## config.mk

```make
export PLATFORM = asap7
export DESIGN_NAME = fdiv_seq
export DESIGN_NICKNAME = d
export VERILOG_FILES = /design/src/rtl/fdiv_seq.sv
export SDC_FILE = /design/constraint.sdc
export NUM_CORES = 2
export LEC_CHECK = 0
export BUFFER_PORTS_ARGS = -buffer_cell BUFx2_ASAP7_75t_R
export CORE_MARGIN = 1.2
export CORE_UTILIZATION = 40
export CORNER = BC
export DETAILED_ROUTE_END_ITERATION = 8
export GPL_TIMING_DRIVEN = 0
export PLACE_DENSITY = 0.6
export SYNTH_ARGS = -nofsm -noshare
export SYNTH_HDL_FRONTEND = slang
export SYNTH_SLANG_ARGS = --single-unit
```

## constraint.sdc

```tcl
# times in ps, capacitances in fF
create_clock -name clk -period 2250 [get_ports clk]
set_clock_uncertainty 20 [all_clocks]
set_input_delay 0 -clock clk [delete_from_list [all_inputs] [get_ports clk]]
set_output_delay 0 -clock clk [all_outputs]
set_load 0.5 [all_outputs]
```

## src/rtl/fdiv_seq.sv

```systemverilog
// Multicycle single-precision divider: Newton-Raphson reciprocal on one shared multiplier and adder, then a*recip.
// Optional FDIV_EARLY_EXIT_EN: power-of-two divisors skip the iteration and go straight to the final multiply.
module fdiv_seq #(
  parameter int ITERS = 3
) (
  input  logic        clk,
  input  logic        rst_n,
  input  logic        start,
  input  logic        flush,
  input  logic [31:0] op_a,
  input  logic [31:0] op_b,
  output logic        busy,
  output logic        out_valid,
  output logic [31:0] result,
  output logic        div_by_zero
);
  typedef enum logic [2:0] {IDLE, SEED_M, SEED_A, IT_M1, IT_A, IT_M2, FINAL, DONE} state_e;

  localparam logic [31:0] C32_17  = 32'h3FF0F0F1;
  localparam logic [31:0] C48_17  = 32'h4034B4B5;
  localparam logic [31:0] TWO     = 32'h40000000;
  localparam logic [2:0]  ITERS_W = 3'(ITERS);

  // Round-to-nearest-even multiply; exponent 0 is zero, underflow flushes to zero.
  function automatic logic [31:0] fp_mul(input logic [31:0] a, input logic [31:0] b);
    logic [47:0] p;
    logic [9:0]  e;
    logic [22:0] m;
    logic        g, st;
    logic [30:0] mag;
    p = {1'b1, a[22:0]} * {1'b1, b[22:0]};
    e = {2'b0, a[30:23]} + {2'b0, b[30:23]} - 10'd127;
    if (p[47]) begin
      m = p[46:24]; g = p[23]; st = |p[22:0]; e = e + 10'd1;
    end else begin
      m = p[45:23]; g = p[22]; st = |p[21:0];
    end
    mag = {e[7:0], m} + {30'd0, g & (st | m[0])};
    if (a[30:23] == 8'd0 || b[30:23] == 8'd0 || e[9] || e[8:0] == 9'd0)
      fp_mul = 32'd0;
    else
      fp_mul = {a[31] ^ b[31], mag};
  endfunction

  // Round-to-nearest-even add with guard/round/sticky bits.
  function automatic logic [31:0] fp_add(input logic [31:0] a, input logic [31:0] b);
    logic [31:0] x, y;
    logic [7:0]  d;
    logic [26:0] mx, my, sh;
    logic [27:0] s;
    logic [9:0]  e;
    logic [30:0] mag;
    logic        st;
    st = 1'b0;
    if (a[30:0] >= b[30:0]) begin x = a; y = b; end
    else begin x = b; y = a; end
    d  = x[30:23] - y[30:23];
    mx = {1'b1, x[22:0], 3'b000};
    my = {1'b1, y[22:0], 3'b000};
    if (d > 8'd26) begin
      sh = 27'd1;
    end else begin
      sh = my >> d;
      st = |(my & ((27'd1 << d) - 27'd1));
      sh[0] = sh[0] | st;
    end
    e = {2'b0, x[30:23]};
    if (x[31] == y[31]) s = {1'b0, mx} + {1'b0, sh};
    else                s = {1'b0, mx} - {1'b0, sh};
    if (s[27]) begin
      s = {1'b0, s[27:2], s[1] | s[0]};
      e = e + 10'd1;
    end else begin
      for (int i = 0; i < 26; i++) begin
        if (!s[26] && s != 28'd0) begin
          s = s << 1;
          e = e - 10'd1;
        end
      end
    end
    mag = {e[7:0], s[25:3]} + {30'd0, s[2] & (s[1] | s[0] | s[3])};
    if (x[30:23] == 8'd0)
      fp_add = 32'd0;
    else if (y[30:23] == 8'd0)
      fp_add = x;
    else if (s == 28'd0 || e[9] || e[8:0] == 9'd0)
      fp_add = 32'd0;
    else
      fp_add = {x[31], mag};
  endfunction

  state_e      state_q, state_d;
  logic [31:0] a_q, a_d, b_q, b_d, x_q, x_d, t_q, t_d, result_q, result_d;
  logic [2:0]  cnt_q, cnt_d;
  logic        dz_q, dz_d;

  logic [31:0] d_norm, recip, mul_a, mul_b, add_a, add_b, mul_y, add_y;

  assign d_norm = {1'b0, 8'd126, b_q[22:0]};
  // Undo the divisor normalisation by moving b's exponent into the reciprocal.
  assign recip  = {b_q[31], x_q[30:23] + 8'd126 - b_q[30:23], x_q[22:0]};

  always_comb begin
    mul_a = 32'd0;
    mul_b = 32'd0;
    add_a = TWO;
    add_b = t_q;
    case (state_q)
      SEED_M:  begin mul_a = d_norm; mul_b = C32_17; end
      IT_M1:   begin mul_a = d_norm; mul_b = x_q;    end
      IT_M2:   begin mul_a = x_q;    mul_b = t_q;    end
      FINAL:   begin mul_a = a_q;    mul_b = recip;  end
      default: ;
    endcase
    if (state_q == SEED_A) begin
      add_a = C48_17;
      add_b = {1'b0, t_q[30:0]};
    end
  end

  assign mul_y = fp_mul(mul_a, mul_b);
  assign add_y = fp_add(add_a, {~add_b[31], add_b[30:0]});

  always_ff @(posedge clk or negedge rst_n) begin
    if (!rst_n) begin
      state_q  <= IDLE;
      a_q      <= 32'd0;
      b_q      <= 32'd0;
      x_q      <= 32'd0;
      t_q      <= 32'd0;
      result_q <= 32'd0;
      cnt_q    <= 3'd0;
      dz_q     <= 1'b0;
    end else begin
      state_q  <= state_d;
      a_q      <= a_d;
      b_q      <= b_d;
      x_q      <= x_d;
      t_q      <= t_d;
      result_q <= result_d;
      cnt_q    <= cnt_d;
      dz_q     <= dz_d;
    end
  end

  always_comb begin
    state_d  = state_q;
    a_d      = a_q;
    b_d      = b_q;
    x_d      = x_q;
    t_d      = t_q;
    result_d = result_q;
    cnt_d    = cnt_q;
    dz_d     = dz_q;
    case (state_q)
      IDLE: begin
        if (start && !flush) begin
          a_d   = op_a;
          b_d   = op_b;
          cnt_d = 3'd0;
          dz_d  = 1'b0;
          if (op_a[30:23] == 8'd0 || op_b[30:23] == 8'd0) begin
            result_d = 32'd0;
            dz_d     = (op_b[30:23] == 8'd0);
            state_d  = DONE;
          end
`ifdef FDIV_EARLY_EXIT_EN
          else if (op_b[22:0] == 23'd0) begin
            x_d     = TWO;
            state_d = FINAL;
          end
`endif
          else begin
            state_d = SEED_M;
          end
        end
      end
      SEED_M: begin t_d = mul_y; state_d = SEED_A; end
      SEED_A: begin x_d = add_y; state_d = IT_M1;  end
      IT_M1:  begin t_d = mul_y; state_d = IT_A;   end
      IT_A:   begin t_d = add_y; state_d = IT_M2;  end
      IT_M2: begin
        x_d     = mul_y;
        cnt_d   = cnt_q + 3'd1;
        state_d = (cnt_d < ITERS_W) ? IT_M1 : FINAL;
      end
      FINAL:   begin result_d = mul_y; state_d = DONE; end
      DONE:    state_d = IDLE;
      default: state_d = IDLE;
    endcase
    if (flush && state_q != IDLE) begin
      state_d  = IDLE;
      result_d = result_q;
    end
  end

  always_comb begin
    busy        = (state_q != IDLE);
    out_valid   = (state_q == DONE);
    result      = result_q;
    div_by_zero = dz_q;
  end
endmodule

```

## asap7_excerpts/config.mk

```make
# Excerpt of asap7/config.mk
# A value set with ?= is a default, which the design's own settings replace.
export DONT_USE_CELLS          = *x1p*_ASAP7* *xp*_ASAP7*
export DONT_USE_CELLS          += SDF* ICG*
export PLACE_DENSITY ?= 0.60
export MIN_ROUTING_LAYER       ?= M2
export MIN_CLK_ROUTING_LAYER   ?= M4
export MAX_ROUTING_LAYER       ?= M7
```

## asap7_excerpts/tech.lef

```lef
# Excerpt of asap7/lef/asap7_tech_1x_201209.lef
LAYER M1
  TYPE ROUTING ;
  DIRECTION VERTICAL ;
  PITCH 0.036 ;
  WIDTH 0.018 ;
END M1
LAYER M2
  TYPE ROUTING ;
  DIRECTION HORIZONTAL ;
  WIDTH 0.018 ;
  PITCH 0.045 0.036 ;
END M2
LAYER M3
  TYPE ROUTING ;
  DIRECTION VERTICAL ;
  PITCH 0.036 ;
  WIDTH 0.018 ;
END M3
LAYER M4
  TYPE ROUTING ;
  DIRECTION HORIZONTAL ;
  PITCH 0.048 ;
  WIDTH 0.024 ;
END M4
LAYER M5
  TYPE ROUTING ;
  DIRECTION VERTICAL ;
  PITCH 0.048 ;
  WIDTH 0.024 ;
END M5
LAYER M6
  TYPE ROUTING ;
  DIRECTION HORIZONTAL ;
  PITCH 0.064 ;
  WIDTH 0.032 ;
END M6
LAYER M7
  TYPE ROUTING ;
  DIRECTION VERTICAL ;
  PITCH 0.064 ;
  WIDTH 0.032 ;
  TYPE ROUTING ;
  DIRECTION VERTICAL ;
END M7
# Excerpt of asap7/lef/asap7sc7p5t_28_R_1x_220121a.lef
SITE asap7sc7p5t
  CLASS CORE ;
  SIZE 0.054 BY 0.270 ;
END asap7sc7p5t
```

## asap7_excerpts/setRC.tcl

```tcl
# Excerpt of asap7/setRC.tcl
# Resistance in kohm and capacitance in fF, per um of wire. Final timing uses extracted values instead.
set_layer_rc -layer M2 -resistance 4.62311E-02 -capacitance 1.84542E-01
set_layer_rc -layer M3 -resistance 3.63251E-02 -capacitance 1.53955E-01
set_layer_rc -layer M4 -resistance 2.03083E-02 -capacitance 1.89434E-01
set_layer_rc -layer M5 -resistance 1.93005E-02 -capacitance 1.71593E-01
set_layer_rc -layer M6 -resistance 1.18619E-02 -capacitance 1.76146E-01
set_layer_rc -layer M7 -resistance 1.25311E-02 -capacitance 1.47030E-01
set_wire_rc -signal -resistance 3.23151E-02 -capacitance 1.73323E-01
set_wire_rc -clock -resistance 5.13971E-02 -capacitance 1.44549E-01
```

## asap7_excerpts/cells.lib

```liberty
/* Parts of the Liberty data used for synthesis and timing (excerpt, values as in the source). It
   holds, for a selection of cell families, the type with the most total area after synthesis. Some
   cells of the worst setup path after synthesis are included. Delay tables are given for some arcs
   of that path. Units and nominal conditions, the same in each file, are given once. Everything
   else is left out. */
/* asap7/lib/NLDM/asap7sc7p5t_INVBUF_RVT_FF_nldm_220122.lib.gz */
library (asap7sc7p5t_INVBUF_RVT_FF_nldm_211120) {
  delay_model : table_lookup;
  capacitive_load_unit (1,ff);
  leakage_power_unit : "1pW";
  time_unit : "1ps";
  voltage_unit : "1V";
  nom_temperature : 0;
  nom_voltage : 0.77;
  operating_conditions (PVT_0P77V_0C) {
    process : 1;
    temperature : 0;
    voltage : 0.77;
  }
  lu_table_template (delay_template_7x7_x1) {
    variable_1 : input_net_transition;
    variable_2 : total_output_net_capacitance;
  }
  cell (BUFx2_ASAP7_75t_R) {
    area : 0.0729;
    pin (Y) {
      direction : output;
      function : "A";
      timing () {
        related_pin : "A";
        timing_sense : positive_unate;
        timing_type : combinational;
        cell_fall (delay_template_7x7_x1) {
          index_1 ("5, 10, 20, 40, 80, 160, 320");
          index_2 ("1.44, 2.88, 5.76, 11.52, 23.04, 46.08, 92.16");
          values ( \
            "13.3951, 15.6055, 19.421, 26.363, 39.8217, 66.6058, 120.096", \
            "15.033, 17.2451, 21.0313, 27.9712, 41.4448, 68.2199, 121.71", \
            "18.1586, 20.3794, 24.1683, 31.066, 44.5322, 71.325, 124.821", \
            "22.9131, 25.2633, 29.1814, 36.1697, 49.6531, 76.4239, 129.922", \
            "29.5341, 32.0679, 36.0939, 43.2757, 56.7233, 83.4518, 136.725", \
            "38.7051, 41.5085, 45.8997, 53.2235, 66.7106, 93.3994, 146.873", \
            "51.8613, 55.0698, 59.9474, 67.7138, 81.4166, 108.192, 161.789" \
          );
        }
      }
    }
    pin (A) {
      direction : input;
      capacitance : 0.577042;
    }
  }
  cell (INVx1_ASAP7_75t_R) {
    area : 0.04374;
    leakage_power () {
      value : 32.6162;
    }
    pin (Y) {
      direction : output;
      function : "!A";
      timing () {
        related_pin : "A";
        timing_sense : negative_unate;
        timing_type : combinational;
        cell_rise (delay_template_7x7_x1) {
          index_1 ("5, 10, 20, 40, 80, 160, 320");
          index_2 ("0.72, 1.44, 2.88, 5.76, 11.52, 23.04, 46.08");
          values ( \
            "5.14806, 7.10554, 10.9386, 18.4988, 33.611, 63.8098, 124.057", \
            "6.61307, 8.77241, 12.5882, 20.1878, 35.2695, 65.3812, 125.717", \
            "8.68634, 11.5546, 16.0743, 23.6779, 38.7117, 68.7532, 129.057", \
            "11.5826, 15.3862, 21.4407, 30.6086, 45.8807, 76.0423, 136.01", \
            "15.5679, 20.7902, 28.861, 41.2033, 59.6935, 89.9615, 149.886", \
            "21.3729, 28.3053, 39.0587, 55.8996, 80.5968, 117.616, 178.899", \
            "30.1036, 39.2435, 53.6985, 75.924, 109.691, 159.007, 233.942" \
          );
        }
      }
    }
    pin (A) {
      direction : input;
      capacitance : 0.683716;
    }
  }
}
/* asap7/lib/NLDM/asap7sc7p5t_SIMPLE_RVT_FF_nldm_211120.lib.gz */
library (asap7sc7p5t_SIMPLE_RVT_FF_nldm_250407) {
  cell (AND2x2_ASAP7_75t_R) {
    area : 0.08748;
    cell_leakage_power : 91.3895;
    leakage_power () {
      value : 91.3895;
    }
    pin (Y) {
      direction : output;
      function : "(A * B)";
    }
    pin (A) {
      direction : input;
      capacitance : 0.565527;
    }
    pin (B) {
      direction : input;
      capacitance : 0.577011;
    }
  }
  cell (FAx1_ASAP7_75t_R) {
    area : 0.20412;
    cell_leakage_power : 145.43;
    leakage_power () {
      value : 145.43;
    }
    pin (CON) {
      direction : output;
      function : "(!A * !B) + (!A * !CI) + (!B * !CI)";
    }
    pin (SN) {
      direction : output;
      function : "(A * B * !CI) + (A * !B * CI) + (!A * B * CI) + (!A * !B * !CI)";
    }
    pin (A) {
      direction : input;
      capacitance : 2.04328;
    }
    pin (B) {
      direction : input;
      capacitance : 2.24198;
    }
    pin (CI) {
      direction : input;
      capacitance : 1.65129;
    }
  }
  cell (XNOR2x2_ASAP7_75t_R) {
    area : 0.16038;
    cell_leakage_power : 154.365;
    leakage_power () {
      value : 154.365;
    }
    pin (Y) {
      direction : output;
      function : "(A * B) + (!A * !B)";
    }
    pin (A) {
      direction : input;
      capacitance : 1.08224;
    }
    pin (B) {
      direction : input;
      capacitance : 1.01434;
    }
  }
}
/* asap7/lib/NLDM/asap7sc7p5t_SEQ_RVT_FF_nldm_220123.lib */
library (asap7sc7p5t_SEQ_RVT_FF_nldm_220123) {
  cell (DFFASRHQNx1_ASAP7_75t_R) {
    area : 0.37908;
    leakage_power () {
      value : 190.671;
    }
    pin (QN) {
      direction : output;
      function : "IQN";
    }
    pin (CLK) {
      direction : input;
      capacitance : 0.503152;
    }
    pin (D) {
      direction : input;
      capacitance : 0.623429;
    }
    pin (RESETN) {
      direction : input;
      capacitance : 0.802909;
    }
    pin (SETN) {
      direction : input;
      capacitance : 1.16446;
    }
    ff (IQN,IQNN) {
      clear : "!SETN";
      clocked_on : "CLK";
      next_state : "!D";
      preset : "!RESETN";
    }
  }
}
```

== Cells and area after synthesis, for the excerpt's cell types ==
Cells by type
  FAx1: count 469, area 95.732 sq um
  AND2x2: count 807, area 70.596 sq um
  DFFASRHQNx1: count 167, area 63.306 sq um
  INVx1: count 1004, area 43.915 sq um
  XNOR2x2: count 248, area 39.774 sq um
  BUFx2: count 241, area 17.569 sq um
  other types (58): count 3144, area 353.303 sq um
  all cells: count 6080, area 684.196 sq um

== Cell delays on the worst setup path before layout ==
Ideal clock, no wire load.
Launch
  path type: register -> register
  launch clock arrival: 0.0 ps
Arcs
  DFFASRHQNx1: pins CLK -> QN, edge in and out rise -> rise, input slew 0.0 ps, fanout 3, output load 2.34 fF, cell delay 42.6 ps
  BUFx2: pins A -> Y, edge in and out rise -> rise, input slew 24.1 ps, fanout 10, output load 7.21 fF, cell delay 26.2 ps
  NOR2x1: pins B -> Y, edge in and out rise -> fall, input slew 24.5 ps, fanout 3, output load 2.33 fF, cell delay 14.9 ps
  NAND2x1: pins B -> Y, edge in and out fall -> rise, input slew 17.4 ps, fanout 7, output load 7.94 fF, cell delay 29.9 ps
  BUFx2: pins A -> Y, edge in and out rise -> rise, input slew 52.2 ps, fanout 10, output load 12.34 fF, cell delay 37.7 ps
  BUFx2: pins A -> Y, edge in and out rise -> rise, input slew 39.9 ps, fanout 10, output load 10.54 fF, cell delay 33.8 ps
  BUFx2: pins A -> Y, edge in and out rise -> rise, input slew 34.5 ps, fanout 10, output load 12.43 fF, cell delay 35.3 ps
  OAI22x1: pins A2 -> Y, edge in and out rise -> fall, input slew 39.9 ps, fanout 6, output load 3.46 fF, cell delay 21.5 ps
  BUFx2: pins A -> Y, edge in and out fall -> fall, input slew 27.3 ps, fanout 10, output load 5.77 fF, cell delay 26.0 ps
  AND2x2: pins B -> Y, edge in and out fall -> fall, input slew 17.7 ps, fanout 1, output load 2.04 fF, cell delay 19.0 ps
  FAx1: pins A -> SN, edge in and out fall -> fall, input slew 8.8 ps, fanout 1, output load 0.68 fF, cell delay 27.5 ps
  INVx1: pins A -> Y, edge in and out fall -> rise, input slew 19.3 ps, fanout 1, output load 1.65 fF, cell delay 12.0 ps
  (+51 left out)
  OR3x1: pins C -> Y, edge in and out fall -> fall, input slew 25.9 ps, fanout 3, output load 2.30 fF, cell delay 28.2 ps
  OR3x1: pins C -> Y, edge in and out fall -> fall, input slew 16.4 ps, fanout 4, output load 3.48 fF, cell delay 30.1 ps
  OR3x1: pins C -> Y, edge in and out fall -> fall, input slew 21.8 ps, fanout 2, output load 2.43 fF, cell delay 28.1 ps
  NOR3x1: pins C -> Y, edge in and out fall -> rise, input slew 16.9 ps, fanout 2, output load 2.44 fF, cell delay 15.7 ps
  NAND3x1: pins C -> Y, edge in and out rise -> fall, input slew 22.1 ps, fanout 3, output load 2.30 fF, cell delay 12.3 ps
  OR3x1: pins C -> Y, edge in and out fall -> fall, input slew 17.2 ps, fanout 4, output load 2.50 fF, cell delay 27.5 ps
  OR2x2: pins B -> Y, edge in and out fall -> fall, input slew 17.2 ps, fanout 4, output load 3.87 fF, cell delay 23.7 ps
  NOR2x1: pins A -> Y, edge in and out fall -> rise, input slew 14.0 ps, fanout 2, output load 1.65 fF, cell delay 11.4 ps
  OA211x2: pins A2 -> Y, edge in and out rise -> rise, input slew 14.1 ps, fanout 1, output load 1.01 fF, cell delay 20.4 ps
  XNOR2x2: pins B -> Y, edge in and out rise -> rise, input slew 9.6 ps, fanout 3, output load 1.81 fF, cell delay 22.2 ps
  AND3x1: pins C -> Y, edge in and out rise -> rise, input slew 10.5 ps, fanout 1, output load 0.53 fF, cell delay 17.2 ps
  AO221x2: pins C -> Y, edge in and out rise -> rise, input slew 8.3 ps, fanout 1, output load 0.62 fF, cell delay 15.4 ps
At the end point
  arrival: 1666.9 ps
  required time: 2215.2 ps
  slack: 548.3 ps

==> results.md <==
- Final #Nets: 7328
- Vias in the first global route: 52990
- Ys Warns: 1
- Seq/Total Area, Yosys: 9.253%
- Clock sinks: 167
- Share of cells above drive strength 1: 42.65%
- Setup crit start: state_q[2]
- Final Max Slew Viols: 0
- CTS Hold Bufs: 422
- Chip height: 43.76 µm
- Critical Path Start Type: register
- Worst min-delay path class: in2reg
- Finished Layout Cells: 7185
- Slowest CP cell: FAx1
- Crit Path Class: reg2reg
- Final Hold Fails: 0
- Routed WL: 23.79 mm
- Hold_sp: op_a[26]
- Port Buf Inserts: 102
- Synthesized-area fraction occupied by adder cells: 15.74%
- Async set-or-reset flop fraction in the synthesized netlist: 100.0%
- DR iter-0 viols: 1657
- Worst-skew pair later-pin latency: 69 ps
- # IOs: 103
- Row cnt: 152
- Antenna Nets Post-Route: 0
- CTS Root Cell: BUFx8
- Largest cells by area after synthesis: FAx1 14%, AND2x2 10%, DFFASRHQNx1 9.3%, INVx1 6.4%, XNOR2x2 5.8%
- Arrival time worst endpoint: 1951 ps
- Max-Cap Viols: 0
- Grt M3 use: 27.81%
- DR vias: 61380
- Compound-Gate Fraction of Synth Area: 24.89%
- Final setup TNS: 0 ps
- Total grt overflow: 0
- N_diodes: 0
- Worst R2R Path Depth: 74
- Max FO, Critical Path: 10
- XOR/XNOR Fraction of Synth Area: 9.212%
- Slew headroom: 41.12%
- CP max stage delay: 62 ps
- Initial core utilization: 40.36%
- Area grow syn2layout: 9.894%
- Yosys reg bits: 167
- Detailed placement HPWL: 19.60 mm
- Max Freq: 523.0 MHz
- Synthesized instance count: 6080
- CP required: 2289 ps
- Area of the die: 1915 µm²
- Unique masters post-synth: 64
- Cts repair resizes: 0
- R2r startpoint: state_q[2]
- M2 Use GR: 34.58%
- Core area: 1695 µm²
- Syn Std Cell Area: 684.2 µm²
- Pre-CTS setup slack: 371.4 ps
- Status: completed
- Worst-path clk slew: 14 ps
- Final Critical Period: 1912 ps
- Fin crit share: 84.98%
- Critical path buffer and inverter count: 9
- Critical Path End Type: register
- Most common cell after layout, fill and taps aside: INVx1
- GPL Wtd Cong: 0.6770
- Worst Tran Pin Value: 188.4 ps
- Vias per cell: 8.543
- Hold path depth: 8
- Largest net degree at the start of global routing: 66
- Unrepaired setup endpoints after global routing: no
- Most area-hungry cell type in the Yosys netlist: FAx1
- Post-route DRC: 0
- Wire per inst: 3.310 µm
- Cts bufs inserted: 17
- Final design area excluding fillers: 751.9 µm²
- Final worst slack: 338.0 ps
- Crit path max-delay family: simple AND/OR/NAND/NOR gates
- Global-route wire length before repair: 33.70 mm
- Final setup viols: 0
- Levels on crit path: 74
- Placed insts: 6731
- Post-synth top area share: 13.99%
- DP Area: 710.7 µm²
- Htree depth: 4
- Mean Syn Cell Area: 0.1125 µm²
- Total Routing Usage GR: 14.48%
- Primary FF master, synth: DFFASRHQNx1
- CTS tree: done
- Commonest non-fill, non-tap cells in the layout: 1004 x INVx1, 807 x AND2x2, 764 x BUFx2
- Postcts setup bufs: 0
- Die W: 43.76 µm
- Combinational family with the most area after synthesis: simple AND/OR/NAND/NOR gates
- Detailed Routing Iterations Pass 1: 6
- Filler Cell Count: 8861
- Busiest grt layer: M2
- Bufs on Longest Clock Path: 2
- M4 Resource Use GR: 6.412%
- Simple-Gate Fraction of Synth Area: 29.99%
[registers in the layout, indices dropped and copies added (netlist names)]
| name | count |
|---|---|
| a_q | 32 |
| b_q | 32 |
| cnt_q | 3 |
| div_by_zero | 1 |
| result | 32 |
| state_q | 3 |
| t_q | 32 |
| x_q | 32 |
[tightest hold or removal path, stage by stage]
cell	delay, ps
BUFx2	10
BUFx2	12
BUFx2	13
BUFx2	14
AND2x2	15
BUFx2	12
AO21x1	12
BUFx2	13
[worst paths after layout]
| kind | end | slack (ps) |
|---|---|---|
| worst min register to register | result[17] | 27 |
| min in group asynchronous | result[10] | 1 |
| worst min-delay path | a_q[26] | 0.6 |
| worst max-delay path | t_q[30] | 338 |
| worst max register to register | t_q[30] | 338 |
| max in group asynchronous | a_q[11] | 2052 |
[metrics by stage]
step	util, %	hold WS, ps
3_3_place_gp	41.88	-4.951
2_1_floorplan	-	-36.90
3_5_place_dp	41.92	-4.832
6_report	44.35	0.6118
4_1_cts	44.35	0.9154
5_1_grt	44.35	2.484
[cells by family after synthesis]
kind of cell,Yosys count
other,1
buffers and inverters,1346
adder cells (fa/ha/maj),560
AO/OA/AOI/OAI,1413
flip-flops,167
XOR/XNOR,392
AND/OR/NAND/NOR,2201
[Yosys cell counts (all sizes together) (43+ instances only)]
cell type and n:
INV 1006, AND2 823, FA 469, AO21 401
BUF 340, NAND2 278, AND3 258, XNOR2 257
NOR2 250, OA21 248, OR3 190, DFFASRHQN 167
OR2 137, XOR2 135, AO221 99, MAJ 91
OA211 88, AOI21 79, AO32 78, OAI21 73
OAI22 71, OR4 71, AND4 69, NOR3 55
AO22 44, AOI22 43
[layer usage]
metal,routed length (µm),vias to the layer above
M4,4170,468
M2,8102,34550
M7,0,-
M3,10920,5818
M5,569,20
M1,-,20520
M6,23,0
[layout make-up]
cell class | count | area, µm² | share of cell area (%)
Tap cell | 381 | 11.11 | 1.478
Buffer | 340 | 30.57 | 4.066
Timing Repair Buffer | 526 | 38.87 | 5.170
Clock buffer | 17 | 5.307 | 0.7058
Inverter | 1006 | 44.05 | 5.858
Sequential cell | 167 | 63.31 | 8.420
Multi-Input combinational cell | 4566 | 546.2 | 72.65
Tie cell | 167 | 7.305 | 0.9715
Clock inverter | 15 | 5.147 | 0.6845
Power is not shown: default switching activity piles up to over one toggle a cycle in this logic, so the estimate is an artifact.
